This run uses the IHP SG13G2 PDK with a modified .lib file. The gates' delay, capacitance and power values were changed, so the results differ from those of the original IHP SG13G2. The other PDK files (.lef, .gds, wire RC) are unchanged.

[config.mk]
export PLATFORM = ihp-sg13g2
export DESIGN_NAME = alu_arbiter
export DESIGN_NICKNAME = d
export VERILOG_FILES = /design/src/rtl/alu_arbiter.sv
export SDC_FILE = /design/constraint.sdc
export NUM_CORES = 1
export LEC_CHECK = 0
export BUFFER_PORTS_ARGS = -buffer_cell sg13g2_buf_2
export CAP_MARGIN = 20
export CORE_MARGIN = 30
export CORE_UTILIZATION = 50
export CTS_BUF_LIST = sg13g2_buf_16
export DETAILED_ROUTE_END_ITERATION = 10
export GPL_TIMING_DRIVEN = 0
export LIB_FILES = /design/modified/sg13g2_stdcell_typ_1p20V_25C.lib
export PLACE_DENSITY_LB_ADDON = 0.15
export SYNTH_ARGS = -nofsm -noshare
export SYNTH_HDL_FRONTEND = slang
export SYNTH_SLANG_ARGS = --single-unit
[constraint.sdc]
create_clock -name clk -period 2.15 [get_ports clk]
set_input_delay 0.1075 -clock clk [delete_from_list [all_inputs] [get_ports clk]]
set_output_delay 0.1075 -clock clk [all_outputs]
set_load 0.01 [all_outputs]
[src/rtl/alu_arbiter.sv]
// Round-robin arbiter that shares one nibble-serial ALU between NUM_REQ requesters.
// Optional macro ALU_ARB_LOCK_EN adds req_lock so that a requester can chain operations atomically.
module alu_arbiter #(
    parameter int NUM_REQ = 2,
    parameter int CTRL_W  = 4
) (
    input  logic                  clk,
    input  logic                  rst,
    input  logic [NUM_REQ-1:0]    req,
    input  logic [NUM_REQ*CTRL_W-1:0] req_ctrl,
    input  logic [NUM_REQ*32-1:0] req_w1,
    input  logic [NUM_REQ*32-1:0] req_w2,
    input  logic [NUM_REQ*3-1:0]  req_nibbles,
    input  logic [NUM_REQ-1:0]    req_w2_neg,
    input  logic [NUM_REQ*32-1:0] req_preinit,
`ifdef ALU_ARB_LOCK_EN
    input  logic [NUM_REQ-1:0]    req_lock,
`endif
    output logic [NUM_REQ-1:0]    gnt,
    output logic [NUM_REQ-1:0]    done,
    output logic [31:0]           rsp_result,
    output logic                  arb_busy,
    output logic                  alu_perm_to_count,
    output logic [CTRL_W-1:0]     alu_ctrl,
    output logic [31:0]           alu_w1,
    output logic [31:0]           alu_w2,
    output logic [2:0]            alu_nibbles,
    output logic                  alu_w2_neg,
    output logic [31:0]           alu_preinit,
    input  logic                  alu_busy,
    input  logic [31:0]           alu_result
);

    localparam int IDX_W = (NUM_REQ > 1) ? $clog2(NUM_REQ) : 1;

    typedef enum logic [1:0] {
        IDLE  = 2'd0,
        ISSUE = 2'd1,
        RUN   = 2'd2,
        RESP  = 2'd3
    } state_t;

    state_t           state;
    state_t           next_state;
    logic [IDX_W-1:0] last_winner;
    logic [IDX_W-1:0] cur_idx;
    logic [IDX_W-1:0] rr_idx;
    logic             rr_valid;
    logic [IDX_W-1:0] win_idx;
    logic             win_valid;
    logic             lock_hit;
    logic [NUM_REQ-1:0] gnt_vec;

    function automatic logic [IDX_W-1:0] rr_pos(input logic [IDX_W-1:0] base, input int k);
        int j;
        j = int'(base) + 32'sd1 + k;
        if (j >= NUM_REQ) begin
            j = j - NUM_REQ;
        end else begin
            j = j;
        end
        return IDX_W'(j);
    endfunction

    function automatic logic [NUM_REQ-1:0] idx_onehot(input logic [IDX_W-1:0] idx);
        logic [NUM_REQ-1:0] v;
        v = '0;
        v[idx] = 1'b1;
        return v;
    endfunction

    // Round-robin search starting one past the previous winner
    always_comb begin
        rr_idx   = '0;
        rr_valid = 1'b0;
        for (int k = 0; k < NUM_REQ; k++) begin
            if (!rr_valid && req[rr_pos(last_winner, k)]) begin
                rr_valid = 1'b1;
                rr_idx   = rr_pos(last_winner, k);
            end else begin
                rr_idx   = rr_idx;
            end
        end
    end

`ifdef ALU_ARB_LOCK_EN
    logic locked;
    assign lock_hit = locked && req[cur_idx];
`else
    assign lock_hit = 1'b0;
`endif

    // Winner selection: a held lock overrides round-robin
    always_comb begin
        win_idx   = rr_idx;
        win_valid = rr_valid;
        if (lock_hit) begin
            win_idx   = cur_idx;
            win_valid = 1'b1;
        end else begin
            win_idx   = rr_idx;
            win_valid = rr_valid;
        end
    end

    // Next-state logic; gnt is decoded straight from the IDLE decision
    always_comb begin
        next_state = state;
        gnt_vec    = '0;
        case (state)
            IDLE: begin
                if (win_valid && !rst) begin
                    next_state = ISSUE;
                    gnt_vec    = idx_onehot(win_idx);
                end else begin
                    next_state = IDLE;
                end
            end
            ISSUE: next_state = RUN;
            RUN: begin
                if (!alu_busy) begin
                    next_state = RESP;
                end else begin
                    next_state = RUN;
                end
            end
            RESP:    next_state = IDLE;
            default: next_state = IDLE;
        endcase
    end

    assign gnt = gnt_vec;

    // State, ALU operand latches, response and round-robin pointer
    always_ff @(posedge clk) begin
        if (rst) begin
            state             <= IDLE;
            last_winner       <= IDX_W'(NUM_REQ - 1);
            cur_idx           <= '0;
            done              <= '0;
            rsp_result        <= 32'h0000_0000;
            arb_busy          <= 1'b0;
            alu_perm_to_count <= 1'b0;
            alu_ctrl          <= '0;
            alu_w1            <= 32'h0000_0000;
            alu_w2            <= 32'h0000_0000;
            alu_nibbles       <= 3'd0;
            alu_w2_neg        <= 1'b0;
            alu_preinit       <= 32'h0000_0000;
        end else begin
            state             <= next_state;
            arb_busy          <= (next_state != IDLE);
            alu_perm_to_count <= (next_state == ISSUE) || (next_state == RUN);
            done              <= '0;
            if (state == IDLE && win_valid) begin
                cur_idx     <= win_idx;
                alu_ctrl    <= req_ctrl[win_idx*CTRL_W +: CTRL_W];
                alu_w1      <= req_w1[win_idx*32 +: 32];
                alu_w2      <= req_w2[win_idx*32 +: 32];
                alu_nibbles <= req_nibbles[win_idx*3 +: 3];
                alu_w2_neg  <= req_w2_neg[win_idx];
                alu_preinit <= req_preinit[win_idx*32 +: 32];
                // A locked re-grant leaves the pointer where it was
                if (!lock_hit) begin
                    last_winner <= win_idx;
                end
            end
            if (state == RESP) begin
                rsp_result <= alu_result;
                done       <= idx_onehot(cur_idx);
            end
        end
    end

`ifdef ALU_ARB_LOCK_EN
    // Lock follows the winner's req_lock at grant; dropped when IDLE sees no winner
    always_ff @(posedge clk) begin
        if (rst) begin
            locked <= 1'b0;
        end else if (state == IDLE) begin
            if (win_valid) begin
                locked <= req_lock[win_idx];
            end else begin
                locked <= 1'b0;
            end
        end else begin
            locked <= locked;
        end
    end
`endif

endmodule

[ihp-sg13g2_excerpts/config.mk]
# From ihp-sg13g2/config.mk (excerpt)
# The design's config.mk overrides what is set with ?=.
export DONT_USE_CELLS += \
sg13g2_lgcp_1 \
sg13g2_sighold \
sg13g2_slgcp_1 \
sg13g2_dfrbp_2
export CORE_MARGIN ?= 17.5
export PLACE_DENSITY ?= 0.65
export MIN_ROUTING_LAYER    ?= Metal2
export MAX_ROUTING_LAYER    ?= Metal5
[ihp-sg13g2_excerpts/tech.lef]
# From ihp-sg13g2/lef/sg13g2_tech.lef (excerpt)
LAYER Metal2
  TYPE ROUTING ;
  DIRECTION VERTICAL ;
  PITCH 0.48 ;
  WIDTH 0.20 ;
END Metal2
LAYER Metal3
  TYPE ROUTING ;
  DIRECTION HORIZONTAL ;
  PITCH 0.42 ;
  WIDTH 0.20 ;
END Metal3
LAYER Metal4
  TYPE ROUTING ;
  DIRECTION VERTICAL ;
  PITCH 0.48 ;
  WIDTH 0.20 ;
END Metal4
LAYER Metal5
  TYPE ROUTING ;
  DIRECTION HORIZONTAL ;
  PITCH 0.42 ;
  WIDTH 0.20 ;
END Metal5
# From ihp-sg13g2/lef/sg13g2_stdcell.lef (excerpt)
SITE CoreSite
  CLASS CORE ;
  SIZE 0.48 BY 3.78 ;
END CoreSite
[ihp-sg13g2_excerpts/setRC.tcl]
# From ihp-sg13g2/setRC.tcl (excerpt)
# Resistance in kohm and capacitance in pF, per um of wire. Final timing uses extracted values instead.
set_layer_rc -layer Metal2 -resistance 2.53519E-03 -capacitance 1.69121E-04
set_layer_rc -layer Metal3 -resistance 1.54329E-03 -capacitance 1.82832E-04
set_layer_rc -layer Metal4 -resistance 6.31424E-04 -capacitance 1.66454E-04
set_layer_rc -layer Metal5 -resistance 6.84051E-04 -capacitance 8.57431E-05
set_wire_rc -signal -resistance 2.07259E-03 -capacitance 1.73072E-04
set_wire_rc -clock -resistance 2.48603E-03 -capacitance 1.44812E-04
[ihp-sg13g2_excerpts/modified/cells.lib]
/* modified .lib: these are not the original PDK's values */
/* An excerpt, not the whole library; the values are the modified ones that the flow read. Cells:
   for some kinds of gate, the type with the most total area after synthesis (run 1). Some cells of
   the worst setup path after layout (run 1) are included. Some of that path's arcs have their delay
   table, with only the index points near the path's slews and loads. Of an arc's conditions, only
   those that set its delay on the path are kept. Further tables are examples, with their first few
   index points only. Everything else is left out. */
/* /design/modified/sg13g2_stdcell_typ_1p20V_25C.lib (modified) */
library (sg13g2_stdcell_typ_1p20V_25C) {
  delay_model : table_lookup;
  capacitive_load_unit (1,pf);
  leakage_power_unit : "1pW";
  time_unit : "1ns";
  voltage_unit : "1V";
  nom_voltage : 1.2;
  power_lut_template (POWER_7x7ds1) {
    variable_1 : input_transition_time;
    variable_2 : total_output_net_capacitance;
  }
  lu_table_template (TIMING_DELAY_7x7ds1) {
    variable_1 : input_net_transition;
    variable_2 : total_output_net_capacitance;
  }
  power_lut_template (passive_POWER_7x1ds1) {
    variable_1 : input_transition_time;
  }
  cell (sg13g2_a221oi_1) {
    area : 14.5152;
    cell_leakage_power : 307.819;
    pin (Y) {
      direction : "output";
      function : "!((A1*A2)+(B1*B2)+C1)";
      max_capacitance : 0.3;
      timing () {
        related_pin : "C1";
        timing_sense : negative_unate;
        timing_type : combinational;
        when : "(A1 * !A2 * !B1 * !B2)";
        cell_fall (TIMING_DELAY_7x7ds1) {
          index_1 ("0.0966, 0.174, 0.3294, 0.6408");
          index_2 ("0.001, 0.0234, 0.039");
          values ( \
            "0.0622949, 0.152748, 0.199195", \
            "0.0791747, 0.19626, 0.250631", \
            "0.101218, 0.261895, 0.331163", \
            "0.129724, 0.357553, 0.452051" \
          );
        }
      }
      internal_power () {
        related_pin : "C1";
        rise_power (POWER_7x7ds1) {
          index_1 ("0.0186, 0.0966, 0.174");
          index_2 ("0.001, 0.0234");
          values ( \
            "0.00311114, 0.00337199", \
            "0.00299152, 0.00317248", \
            "0.00310389, 0.00317661" \
          );
        }
      }
    }
    pin (A1) {
      direction : "input";
      capacitance : 0.00302588;
    }
    pin (A2) {
      direction : "input";
      capacitance : 0.00306252;
    }
    pin (B1) {
      direction : "input";
      capacitance : 0.00298302;
    }
    pin (B2) {
      direction : "input";
      capacitance : 0.003081;
    }
    pin (C1) {
      direction : "input";
      capacitance : 0.00291302;
    }
  }
  cell (sg13g2_and2_1) {
    area : 9.072;
    cell_leakage_power : 276.596;
    pin (X) {
      direction : "output";
      function : "(A*B)";
      max_capacitance : 0.3;
      timing () {
        related_pin : "A";
        timing_sense : positive_unate;
        timing_type : combinational;
        cell_rise (TIMING_DELAY_7x7ds1) {
          index_1 ("0.0186, 0.0966, 0.174");
          index_2 ("0.001, 0.0234");
          values ( \
            "0.0888387, 0.18101", \
            "0.131973, 0.225448", \
            "0.160279, 0.254861" \
          );
        }
      }
    }
    pin (A) {
      direction : "input";
      capacitance : 0.00264426;
    }
    pin (B) {
      direction : "input";
      capacitance : 0.00263756;
    }
  }
  cell (sg13g2_buf_1) {
    area : 7.2576;
    pin (X) {
      direction : "output";
      function : "A";
      max_capacitance : 0.3;
      timing () {
        related_pin : "A";
        timing_sense : positive_unate;
        timing_type : combinational;
        cell_rise (TIMING_DELAY_7x7ds1) {
          index_1 ("0.0966, 0.174, 0.3294");
          index_2 ("0.001, 0.0234");
          values ( \
            "0.151013, 0.271595", \
            "0.188894, 0.310818", \
            "0.241893, 0.368921" \
          );
        }
      }
    }
    pin (A) {
      direction : "input";
      capacitance : 0.00217285;
    }
  }
  cell (sg13g2_buf_2) {
    area : 9.072;
    pin (X) {
      direction : "output";
      function : "A";
      max_capacitance : 0.6;
      timing () {
        related_pin : "A";
        timing_sense : positive_unate;
        timing_type : combinational;
        cell_rise (TIMING_DELAY_7x7ds1) {
          index_1 ("0.0966, 0.174, 0.3294");
          index_2 ("0.001, 0.0468, 0.078");
          values ( \
            "0.170185, 0.299796, 0.379361", \
            "0.214274, 0.346581, 0.426268", \
            "0.278081, 0.418085, 0.496474" \
          );
        }
      }
    }
    pin (A) {
      direction : "input";
      capacitance : 0.00251449;
    }
  }
  cell (sg13g2_buf_8) {
    area : 23.5872;
    cell_leakage_power : 1191.43;
    pin (X) {
      direction : "output";
      function : "A";
      max_capacitance : 2.4;
    }
    pin (A) {
      direction : "input";
      capacitance : 0.00822315;
    }
  }
  cell (sg13g2_dfrbpq_1) {
    area : 48.9888;
    cell_leakage_power : 536.042;
    pin (Q) {
      direction : "output";
      function : "IQ";
      max_capacitance : 0.3;
    }
    pin (CLK) {
      direction : "input";
      capacitance : 0.00351749;
      internal_power () {
        rise_power (passive_POWER_7x1ds1) {
          index_1 ("0.0186, 0.0966");
          values ( \
            "0.00994212, 0.00959445" \
          );
        }
      }
    }
    pin (D) {
      direction : "input";
      capacitance : 0.00180292;
    }
    pin (RESET_B) {
      direction : "input";
      capacitance : 0.00646006;
    }
    ff (IQ,IQN) {
      clear : "RESET_B'";
      clocked_on : "CLK";
      next_state : "D";
    }
  }
  cell (sg13g2_dfrbpq_2) {
    area : 50.8032;
    pin (Q) {
      direction : "output";
      function : "IQ";
      max_capacitance : 0.6;
      timing () {
        related_pin : "CLK";
        timing_sense : non_unate;
        timing_type : rising_edge;
        cell_rise (TIMING_DELAY_7x7ds1) {
          index_1 ("0.0186, 0.0966, 0.174");
          index_2 ("0.001, 0.0468");
          values ( \
            "0.239495, 0.34212", \
            "0.29319, 0.395803", \
            "0.329922, 0.432512" \
          );
        }
      }
    }
    pin (CLK) {
      direction : "input";
      capacitance : 0.00352941;
    }
    pin (D) {
      direction : "input";
      capacitance : 0.00180757;
    }
    pin (RESET_B) {
      direction : "input";
      capacitance : 0.00651601;
    }
    ff (IQ,IQN) {
      clear : "RESET_B'";
      clocked_on : "CLK";
      next_state : "D";
    }
  }
  cell (sg13g2_inv_1) {
    area : 5.4432;
    cell_leakage_power : 81.2741;
    pin (Y) {
      direction : "output";
      function : "!(A)";
      max_capacitance : 0.3;
      timing () {
        related_pin : "A";
        timing_sense : negative_unate;
        timing_type : combinational;
        cell_rise (TIMING_DELAY_7x7ds1) {
          index_1 ("0.0186, 0.0966");
          index_2 ("0.001, 0.0234");
          values ( \
            "0.0275567, 0.113762", \
            "0.0533768, 0.170688" \
          );
        }
      }
    }
    pin (A) {
      direction : "input";
      capacitance : 0.00326889;
    }
  }
  cell (sg13g2_nand2_1) {
    area : 7.2576;
    cell_leakage_power : 149.492;
    pin (Y) {
      direction : "output";
      function : "!(A*B)";
      max_capacitance : 0.3;
      timing () {
        related_pin : "A";
        timing_sense : negative_unate;
        timing_type : combinational;
        cell_rise (TIMING_DELAY_7x7ds1) {
          index_1 ("0.0186, 0.0966");
          index_2 ("0.001, 0.0234, 0.039");
          values ( \
            "0.042937, 0.164166, 0.245881", \
            "0.0826036, 0.24478, 0.32941" \
          );
        }
      }
    }
    pin (A) {
      direction : "input";
      capacitance : 0.00253962;
    }
    pin (B) {
      direction : "input";
      capacitance : 0.00262075;
    }
  }
  cell (sg13g2_nor2_1) {
    area : 7.2576;
    cell_leakage_power : 128.531;
    pin (Y) {
      direction : "output";
      function : "!(A+B)";
      max_capacitance : 0.3;
      timing () {
        related_pin : "A";
        timing_sense : negative_unate;
        timing_type : combinational;
        cell_rise (TIMING_DELAY_7x7ds1) {
          index_1 ("0.0186, 0.0966");
          index_2 ("0.001, 0.0234");
          values ( \
            "0.0612439, 0.252459", \
            "0.0957915, 0.297898" \
          );
        }
      }
    }
    pin (A) {
      direction : "input";
      capacitance : 0.00352719;
    }
    pin (B) {
      direction : "input";
      capacitance : 0.00338611;
    }
  }
  cell (sg13g2_o21ai_1) {
    area : 9.072;
    cell_leakage_power : 225.419;
    pin (Y) {
      direction : "output";
      function : "!((A1+A2)*B1)";
      max_capacitance : 0.3;
      timing () {
        related_pin : "A1";
        timing_sense : negative_unate;
        timing_type : combinational;
        cell_rise (TIMING_DELAY_7x7ds1) {
          index_1 ("0.0186, 0.0966");
          index_2 ("0.001, 0.0234");
          values ( \
            "0.0922413, 0.308605", \
            "0.131581, 0.353324" \
          );
        }
      }
      internal_power () {
        related_pin : "B1";
        rise_power (POWER_7x7ds1) {
          index_1 ("0.0186, 0.0966");
          index_2 ("0.001, 0.0234");
          values ( \
            "0.001519, 0.00197964", \
            "0.00138144, 0.00176794" \
          );
        }
      }
    }
    pin (A1) {
      direction : "input";
      capacitance : 0.00313554;
    }
    pin (A2) {
      direction : "input";
      capacitance : 0.00310676;
    }
    pin (B1) {
      direction : "input";
      capacitance : 0.00298496;
    }
  }
  cell (sg13g2_or2_1) {
    area : 9.072;
    cell_leakage_power : 157.406;
    pin (X) {
      direction : "output";
      function : "(A+B)";
      max_capacitance : 0.3;
      timing () {
        related_pin : "A";
        timing_sense : positive_unate;
        timing_type : combinational;
        cell_rise (TIMING_DELAY_7x7ds1) {
          index_1 ("0.0186, 0.0966, 0.174");
          index_2 ("0.001, 0.0234");
          values ( \
            "0.081168, 0.176171", \
            "0.134684, 0.23044", \
            "0.169196, 0.266204" \
          );
        }
      }
    }
    pin (A) {
      direction : "input";
      capacitance : 0.00320937;
    }
    pin (B) {
      direction : "input";
      capacitance : 0.00298626;
    }
  }
  cell (sg13g2_tiehi) {
    area : 7.2576;
    cell_leakage_power : 120.777;
    pin (L_HI) {
      direction : "output";
      function : "1";
    }
  }
  cell (sg13g2_xnor2_1) {
    area : 14.5152;
    cell_leakage_power : 313.575;
    pin (Y) {
      direction : "output";
      function : "!(A^B)";
      max_capacitance : 0.3;
      timing () {
        related_pin : "A";
        timing_sense : non_unate;
        timing_type : combinational;
        cell_rise (TIMING_DELAY_7x7ds1) {
          index_1 ("0.0186, 0.0966");
          index_2 ("0.001, 0.0234, 0.039");
          values ( \
            "0.097369, 0.333683, 0.494661", \
            "0.146669, 0.391264, 0.552893" \
          );
        }
      }
    }
    pin (A) {
      direction : "input";
      capacitance : 0.00657749;
    }
    pin (B) {
      direction : "input";
      capacitance : 0.00595332;
    }
  }
}
Results with the modified .lib:
Use of the excerpt's cells after synthesis (run 1)
{ "synth_cells_by_type": {"columns": ["cell", "count", "area_um2"], "rows": [
  ["dfrbpq_1", 144, 7054.4],
  ["a221oi_1", 208, 3019.2],
  ["o21ai_1", 138, 1251.9],
  ["and2_1", 106, 961.6],
  ["inv_1", 138, 751.2],
  ["buf_8", 22, 518.9],
  ["buf_2", 35, 317.5],
  ["buf_1", 35, 254.0],
  ["nand2_1", 35, 254.0],
  ["nor2_1", 4, 29.0],
  ["or2_1", 3, 27.2],
  ["xnor2_1", 1, 14.5],
  ["tiehi", 1, 7.3],
  ["other types (12)", 42, 591.5],
  ["all cells", 912, 15052.3]
]} }

Worst setup path after layout (run 1), arc by arc
Extracted parasitics: loads include the wires, and delays are computed at the effective capacitance, not at the whole load.
{ "layout_launch": {"path_type": "reg-to-reg", "launch_clk_at_ns": 0.5846} }
{ "layout_path_arcs": {"columns": ["cell", "arc", "edges", "input_wire_delay_ns", "input_transition_ns", "fanout", "load_pF", "cell_delay_ns", "out_arrival_ns"], "rows": [
  ["dfrbpq_2", "CLK->Q", "rise->rise", 0.0000, 0.0459, 6, 0.0323, 0.3281, 0.9127],
  ["or2_1", "A->X", "rise->rise", 0.0005, 0.1090, 3, 0.0215, 0.2278, 1.1409],
  ["buf_2", "A->X", "rise->rise", 0.0001, 0.1371, 6, 0.0493, 0.3293, 1.4703],
  ["buf_1", "A->X", "rise->rise", 0.0027, 0.1965, 3, 0.0190, 0.2951, 1.7681],
  ["buf_2", "A->X", "rise->rise", 0.0001, 0.1587, 8, 0.0435, 0.3272, 2.0955],
  ["a221oi_1", "C1->Y", "rise->fall", 0.0001, 0.1803, 1, 0.0073, 0.1134, 2.2090],
  ["a221oi_1", "B2->Y", "fall->rise", 0.0001, 0.1728, 1, 0.0123, 0.3239, 2.5330]
]} }
{ "layout_capture": {"arrival_time_ns": 2.5332, "required_ns": 2.4633, "path_slack_ns": -0.0699} }

Results with the modified .lib:
==> impl_metrics.csv, run 1 <==
group,metric,value,unit
timing,layout_worst_path_cycle_share,103.3,%
placed_design,dpl_cell_area,20360,um2
grt,busiest_layer_in_global_routing,"Metal2",
grt,grt_util_metal2,40.28,%
timing,hold_viol_final,0,
placed_design,globalplace.congestion,0.6200,
drt,drtPass1Iterations,5,
synth,synth.distinct_cells,25,
floorplan,fp.dieArea,54520,um2
layout,area_growth_syn_to_layout,72.32,%
drt,drc,0,
power,worst_ir_drop_vdd,11.27,mV
drt,route.layer.metal2.wl,32240,um
run_status,violations_in_the_final_reports,"max-fanout violations, negative setup slack",
cts,worst_setup_hold_path_clk_slew,50,ps
setup_path,path_max_fanout,8,
cts,ctsLongestPathBuffers,3,
floorplan,core_box_area,29390,um2
drt,wl_metal3,26320,um
run,timing.max_cap.violations,0,
grt,gr-total-overflow,0,
drt,post_drt_via_cell_ratio,6.580,
timing,drv_slew,0,
floorplan,floorplan.initialDensity,51.21,%
grt,grt_antenna_before_repair,0,
timing,setup_violations,3,
drt,route.final.wire_length,67760,um
grt,gr-usage-metal3,21.67,%
drt,post_detailed_route_wirelength_per_cell,37.69,um
min_path,hold_class,"in -> reg",
timing,finalWorstSetupSlack,-69.93,ps
power,power_total,10.64,mW
timing,worst_slew_margin_rel,80.16,%
layout,final_core_util,88.25,%
timing,final.setup_skew,10.92,ps
timing,fin_setup_tns,-118.0,ps
grt,metal4_usage,3.002,%
cts,cts-root-buf,"buf_16",
timing,drv_fanout,1,
power,static-leakage-power,925.7,nW
drt,initialDrtViolationCount,1408,
cts,max_h_tree_level,5,
layout,antenna_cells_inserted,0,
layout,fillers,807,
layout,drive_above_1_share,32.20,%
placed_design,post-place-ws,-1920,ps
synth,seq_area_frac_synth,46.87,%
setup_path,timing.critical_path.required,2460,ps
synth,warnings_synthesis,1,
setup_path,cp.arrival,2530,ps
floorplan,placementRows,45,
cts,cts_inserted_buffers,49,
timing,setup_repair_after_global_routing_missed_its_margin,"yes",
placed_design,hpwl,43680,um
floorplan,num_io_pins,387,
cts,cts_num_sinks,144,
synth,synth_area,15050,um2
grt,vias_in_the_first_global_route,11100,
setup_path,setup.worst_path.start_class,"flip-flop",
grt,grt_pass1_wl,94020,um
run_status,outcome,"finished, violations left",
floorplan,taps,0,
drt,metal4RoutedLength,8796,um
layout,layout.nets,2029,
floorplan,die_width,233.5,um
layout,final_cell_area,25940,um2
timing,min_period,2220,ps
grt,gr-usage-all-layers,15.69,%
setup_path,crit_type,"reg -> reg",
synth,synth.ff_latch_count,144,
grt,grt_start_max_net_pins,17,
synth,syn-instance-count,912,
power,power-per-cell-area,410.1,nW/um2
synth,post_syn_area_per_cell,16.50,um2
setup_path,critical_path.endpoint_type,"flip-flop",
cts,cts_tree,"built",
timing,fmaxAchievable,450.5,MHz
drt,antenna_left,0,
cts,clock_latency,590,ps
placed_design,port-buffer-count,384,
drt,vias,11830,
timing,tightestPinTransition,497.4,ps
floorplan,die-height,233.5,um
==> through the flow <==
stage | hold WS [ps] | instances
2_1_floorplan | 273.9 | 1055
5_1_grt | 6.740 | 1798
3_5_place_dp | 397.1 | 1547
6_report | 32.48 | 1798
3_3_place_gp | 396.0 | 1439
4_1_cts | 0.08049 | 1788
==> path summary, 6_finish.rpt <==
path | cells after the start | startpoint | endpoint | slack, ps
worst max-delay path | 6 | state[1]$_SDFF_PP0_ | alu_w2[6]$_SDFFE_PP0P_ | -70
worst min-delay path | 4 | req_w1[33] | alu_w1[1]$_SDFFE_PP0P_ | 30
worst max register to register | 6 | state[1]$_SDFF_PP0_ | alu_w2[6]$_SDFFE_PP0P_ | -70
worst min register to register | 2 | alu_preinit[6]$_SDFFE_PP0P_ | alu_preinit[6]$_SDFFE_PP0P_ | 450
==> where the power goes <==
group          internal, mW  switching, mW
Clock                  3.16           1.33
Sequential             3.71          0.154
Combinational          1.05           1.23
Total                  7.93           2.71
==> placed cells by master, fill, tap and decap left out, types with 2 or more instances in the layout <==
cell / netlist / layout
buf_2: 35 / 455
inv_1: 138 / 154
a221oi_1: 208 / 208
nand2_2: 1 / 2
and2_1: 106 / 106
buf_4: 23 / 32
dfrbpq_2: 0 / 3
o21ai_1: 138 / 138
nor2_1: 4 / 4
buf_16: 2 / 55
dfrbpq_1: 144 / 141
nand2_1: 35 / 34
buf_8: 22 / 27
a21oi_1: 5 / 5
nor2_2: 2 / 2
nor2b_1: 2 / 2
buf_1: 35 / 105
tiehi: 1 / 144
dlygate4sd3_1: 0 / 169
or2_1: 3 / 3
==> cell usage after synthesis <==
cell / n / area share (%)
nand3_1: 1 / 0.060
xnor2_1: 1 / 0.096
nand3b_1: 1 / 0.084
inv_1: 138 / 5.0
buf_8: 22 / 3.4
nor2b_1: 2 / 0.12
inv_2: 1 / 0.048
o21ai_1: 138 / 8.3
or2_1: 3 / 0.18
nor3_1: 2 / 0.12
buf_1: 35 / 1.7
buf_16: 2 / 0.60
nand2b_2: 1 / 0.096
buf_4: 23 / 2.2
nand2_2: 1 / 0.072
tiehi: 1 / 0.048
nor2_1: 4 / 0.19
nor2_2: 2 / 0.14
nand2b_1: 1 / 0.060
dfrbpq_1: 144 / 47
and2_1: 106 / 6.4
a21oi_1: 5 / 0.30
nand2_1: 35 / 1.7
buf_2: 35 / 2.1
a221oi_1: 208 / 20
==> logic make-up after synthesis <==
logic type,after synthesis,share of synthesized area [%]
DFF,144,46.87
AOI/OAI and AO/OA,351,28.68
xor gates and xnor gates,1,0.09643
buffers and inverters,256,15.10
other,1,0.04822
and+or+nand+nor,159,9.209
==> flip-flops by register name (all words and copies together) (netlist names), 2 cells and up <==
signal,flops
alu_preinit,32
alu_w1,32
alu_w2,32
rsp_result,32
alu_ctrl,4
alu_nibbles,3
done,2
state,2
==> what timing repair did <==
item	CTS	global route
hold endpoints to repair	139	1
endpoints found under the setup margin	106	95
pin swaps	3	6
resized for setup	72	29
setup buffers	9	12
hold buffers	169	1
==> worst max-delay path, stage by stage (launching register included) <==
cell and delay [ps]:
dfrbpq_2 330, or2_1 230, buf_2 330, buf_1 300, buf_2 330, a221oi_1 110
a221oi_1 320
==> cell type report <==
class	count	area, um2	area share [%]
repair buffers	682	7528	29.02
tie cells	144	1045	4.029
multi-input cells	511	5728	22.08
clock inverters	16	87.09	0.3358
flip-flops and latches	144	7060	27.22
plain buffers	113	1510	5.820
inverters	139	758.4	2.924
clock buffers	49	2223	8.569
==> per-layer routing <==
layer / part of all wire (%) / vias to the layer above
Metal5: 0.59 / -
Metal3: 39 / 1182
Metal2: 48 / 5548
Metal4: 13 / 43
Metal1: - / 5058
(Power assumes the default switching activity.)
==> run 2: changes to the inputs <==
Settings changed: CELL_PAD_IN_SITES_DETAIL_PLACEMENT set to 0, CELL_PAD_IN_SITES_GLOBAL_PLACEMENT set to 1, CORE_UTILIZATION 50 to 38.
Results with the modified .lib:
==> run 2 against run 1 <==
Against the previous run: the run ends with max-fanout violations unresolved; final cell count increased by 0.72%; cell area increased by 0.99%; first-iteration DRC count decreased by 48%; non-clock buffer count increased by 13; die area increased by 23%; clock skew decreased by 4.4 ps; sequential power about the same; worst setup slack improved by 130 ps; maximum frequency increased by 6.3%; core utilization decreased by 21 points; sequential share of layout area decreased by 0.27 points; largest cell class unchanged.
==> impl_metrics.csv, run 2 (synthesis results as in run 1) <==
group,metric,value,unit
run_status,outcome,"finished, violations left",
run_status,violations_in_the_final_reports,"max-fanout violations",
placed_design,dpl_cell_area,20360,um2
floorplan,die-height,259.0,um
power,power-per-cell-area,400.3,nW/um2
drt,vias,10220,
grt,grt_antenna_before_repair,0,
floorplan,die_width,259.0,um
setup_path,cp.arrival,1980,ps
setup_path,path_max_fanout,6,
power,worst_ir_drop_vdd,11.29,mV
layout,final_cell_mix,"buf_2, a221oi_1, dlygate4sd3_1",
cts,max_h_tree_level,5,
drt,post_drt_via_cell_ratio,5.642,
floorplan,floorplan.initialDensity,38.54,%
placed_design,dp_cells,1547,
grt,gr-total-overflow,0,
placed_design,port-buffer-count,384,
drt,route.final.wire_length,59320,um
layout,drive_above_1_share,31.92,%
drt,post_detailed_route_wirelength_per_cell,32.75,um
setup_path,crit_type,"reg -> out",
floorplan,fp.dieArea,67090,um2
cts,ctsLongestPathBuffers,3,
timing,hold_viol_final,0,
timing,setup_violations,0,
timing,layout_worst_path_cycle_share,97.12,%
layout,final_cell_area,26200,um2
setup_path,setup.worst_path.start_class,"flip-flop",
drt,antenna_left,0,
floorplan,placementRows,52,
floorplan,taps,0,
drt,drc,0,
grt,gr-usage-all-layers,11.34,%
layout,area_growth_syn_to_layout,74.04,%
timing,worst_slew_margin_rel,79.53,%
power,power_total,10.49,mW
drt,initialDrtViolationCount,732,
layout,layout.nets,2042,
floorplan,num_io_pins,387,
cts,cts-root-buf,"buf_16",
timing,worst_hold_slack,44.40,ps
drt,drtPass1Iterations,5,
floorplan,core_box_area,39060,um2
timing,drv_fanout,1,
layout,final_core_util,67.07,%
cts,cts_inserted_buffers,49,
timing,tightestPinTransition,513.2,ps
layout,layout.cells.most_common,"buf_2",
layout,antenna_cells_inserted,0,
timing,fmaxAchievable,478.9,MHz
timing,final.setup_skew,6.487,ps
timing,min_period,2088,ps
cts,worst_setup_hold_path_clk_slew,40,ps
setup_path,timing.critical_path.required,2040,ps
cts,cts_tree,"built",
timing,drv_slew,0,
cts,clock_latency,580,ps
power,static-leakage-power,1995,nW
grt,grt_pass1_wl,83890,um
grt,grt_start_max_net_pins,17,
min_path,hold_class,"in -> reg",
grt,vias_in_the_first_global_route,10690,
run,timing.max_cap.violations,0,
timing,setup_repair_after_global_routing_missed_its_margin,"yes",
placed_design,hpwl,45690,um
layout,layoutNonFillerInstCount,1811,
cts,cts_num_sinks,144,
setup_path,critical_path.endpoint_type,"output pin",
setup_path,r2r_slack,120,ps
placed_design,globalplace.congestion,0.6065,
[run 2: worst paths after layout]
kind	from	endpoint	cells past startpoint
setup / recovery	state[1]$_SDFF_PP0_	gnt[0]	6
hold / removal	req_w2[51]	alu_w2[19]$_SDFFE_PP0P_	4
setup reg to reg	state[0]$_SDFF_PP0_	alu_w2[2]$_SDFFE_PP0P_	7
hold reg to reg	cur_idx$_SDFFE_PP0P_	done[0]$_SDFF_PP0_	1
[run 2: timing repair]
action                                 in CTS  in global routing
endpoints found under the hold margin     139                  1
setup endpoints to repair                 106                 98
resized for setup                          76                 28
pin swaps                                   3                  5
setup buffers                              10                  9
hold buffers                              184                  1
[run 2: critical path, stage by stage (launching register included)]
cell and delay (ps):
dfrbpq_2 300, or2_2 260, buf_8 190, buf_16 150, nor3_2 150, and2_1 180
buf_8 160
[run 2: power by group]
part	internal, mW	switching [mW]	total, mW
Clock	3.16	1.27	4.43
Sequential	3.71	0.131	3.84
Combinational	1.08	1.14	2.21
[run 2: layout make-up]
type / count / area (um2)
buffer: 113 / 1542
sequential: 144 / 7060
inverter: 139 / 758.4
clock inverter: 16 / 87.09
clock buffer: 49 / 2223
tie: 144 / 1045
fill: 1935 / 12860
timing repair buffer: 695 / 7751
multi-input combinational: 511 / 5730
[run 2: stage by stage]
| stage | TNS [ps] | setup slack [ps] |
|---|---|---|
| 6_report | 0 | 61.86 |
| 2_1_floorplan | 0 | 608.5 |
| 3_3_place_gp | 0 | 306.1 |
| 5_1_grt | -113.8 | -96.33 |
| 4_1_cts | -1627 | -116.6 |
| 3_5_place_dp | -196960 | -2217 |
[run 2: layer usage]
layer / up-vias / wire length [um] / global-route usage, %
Metal1: 5079 / - / -
Metal2: 4818 / 29670 / 27.28
Metal3: 318 / 27460 / 18.63
Metal4: 2 / 2165 / 0.3518
Metal5: - / 20 / 0
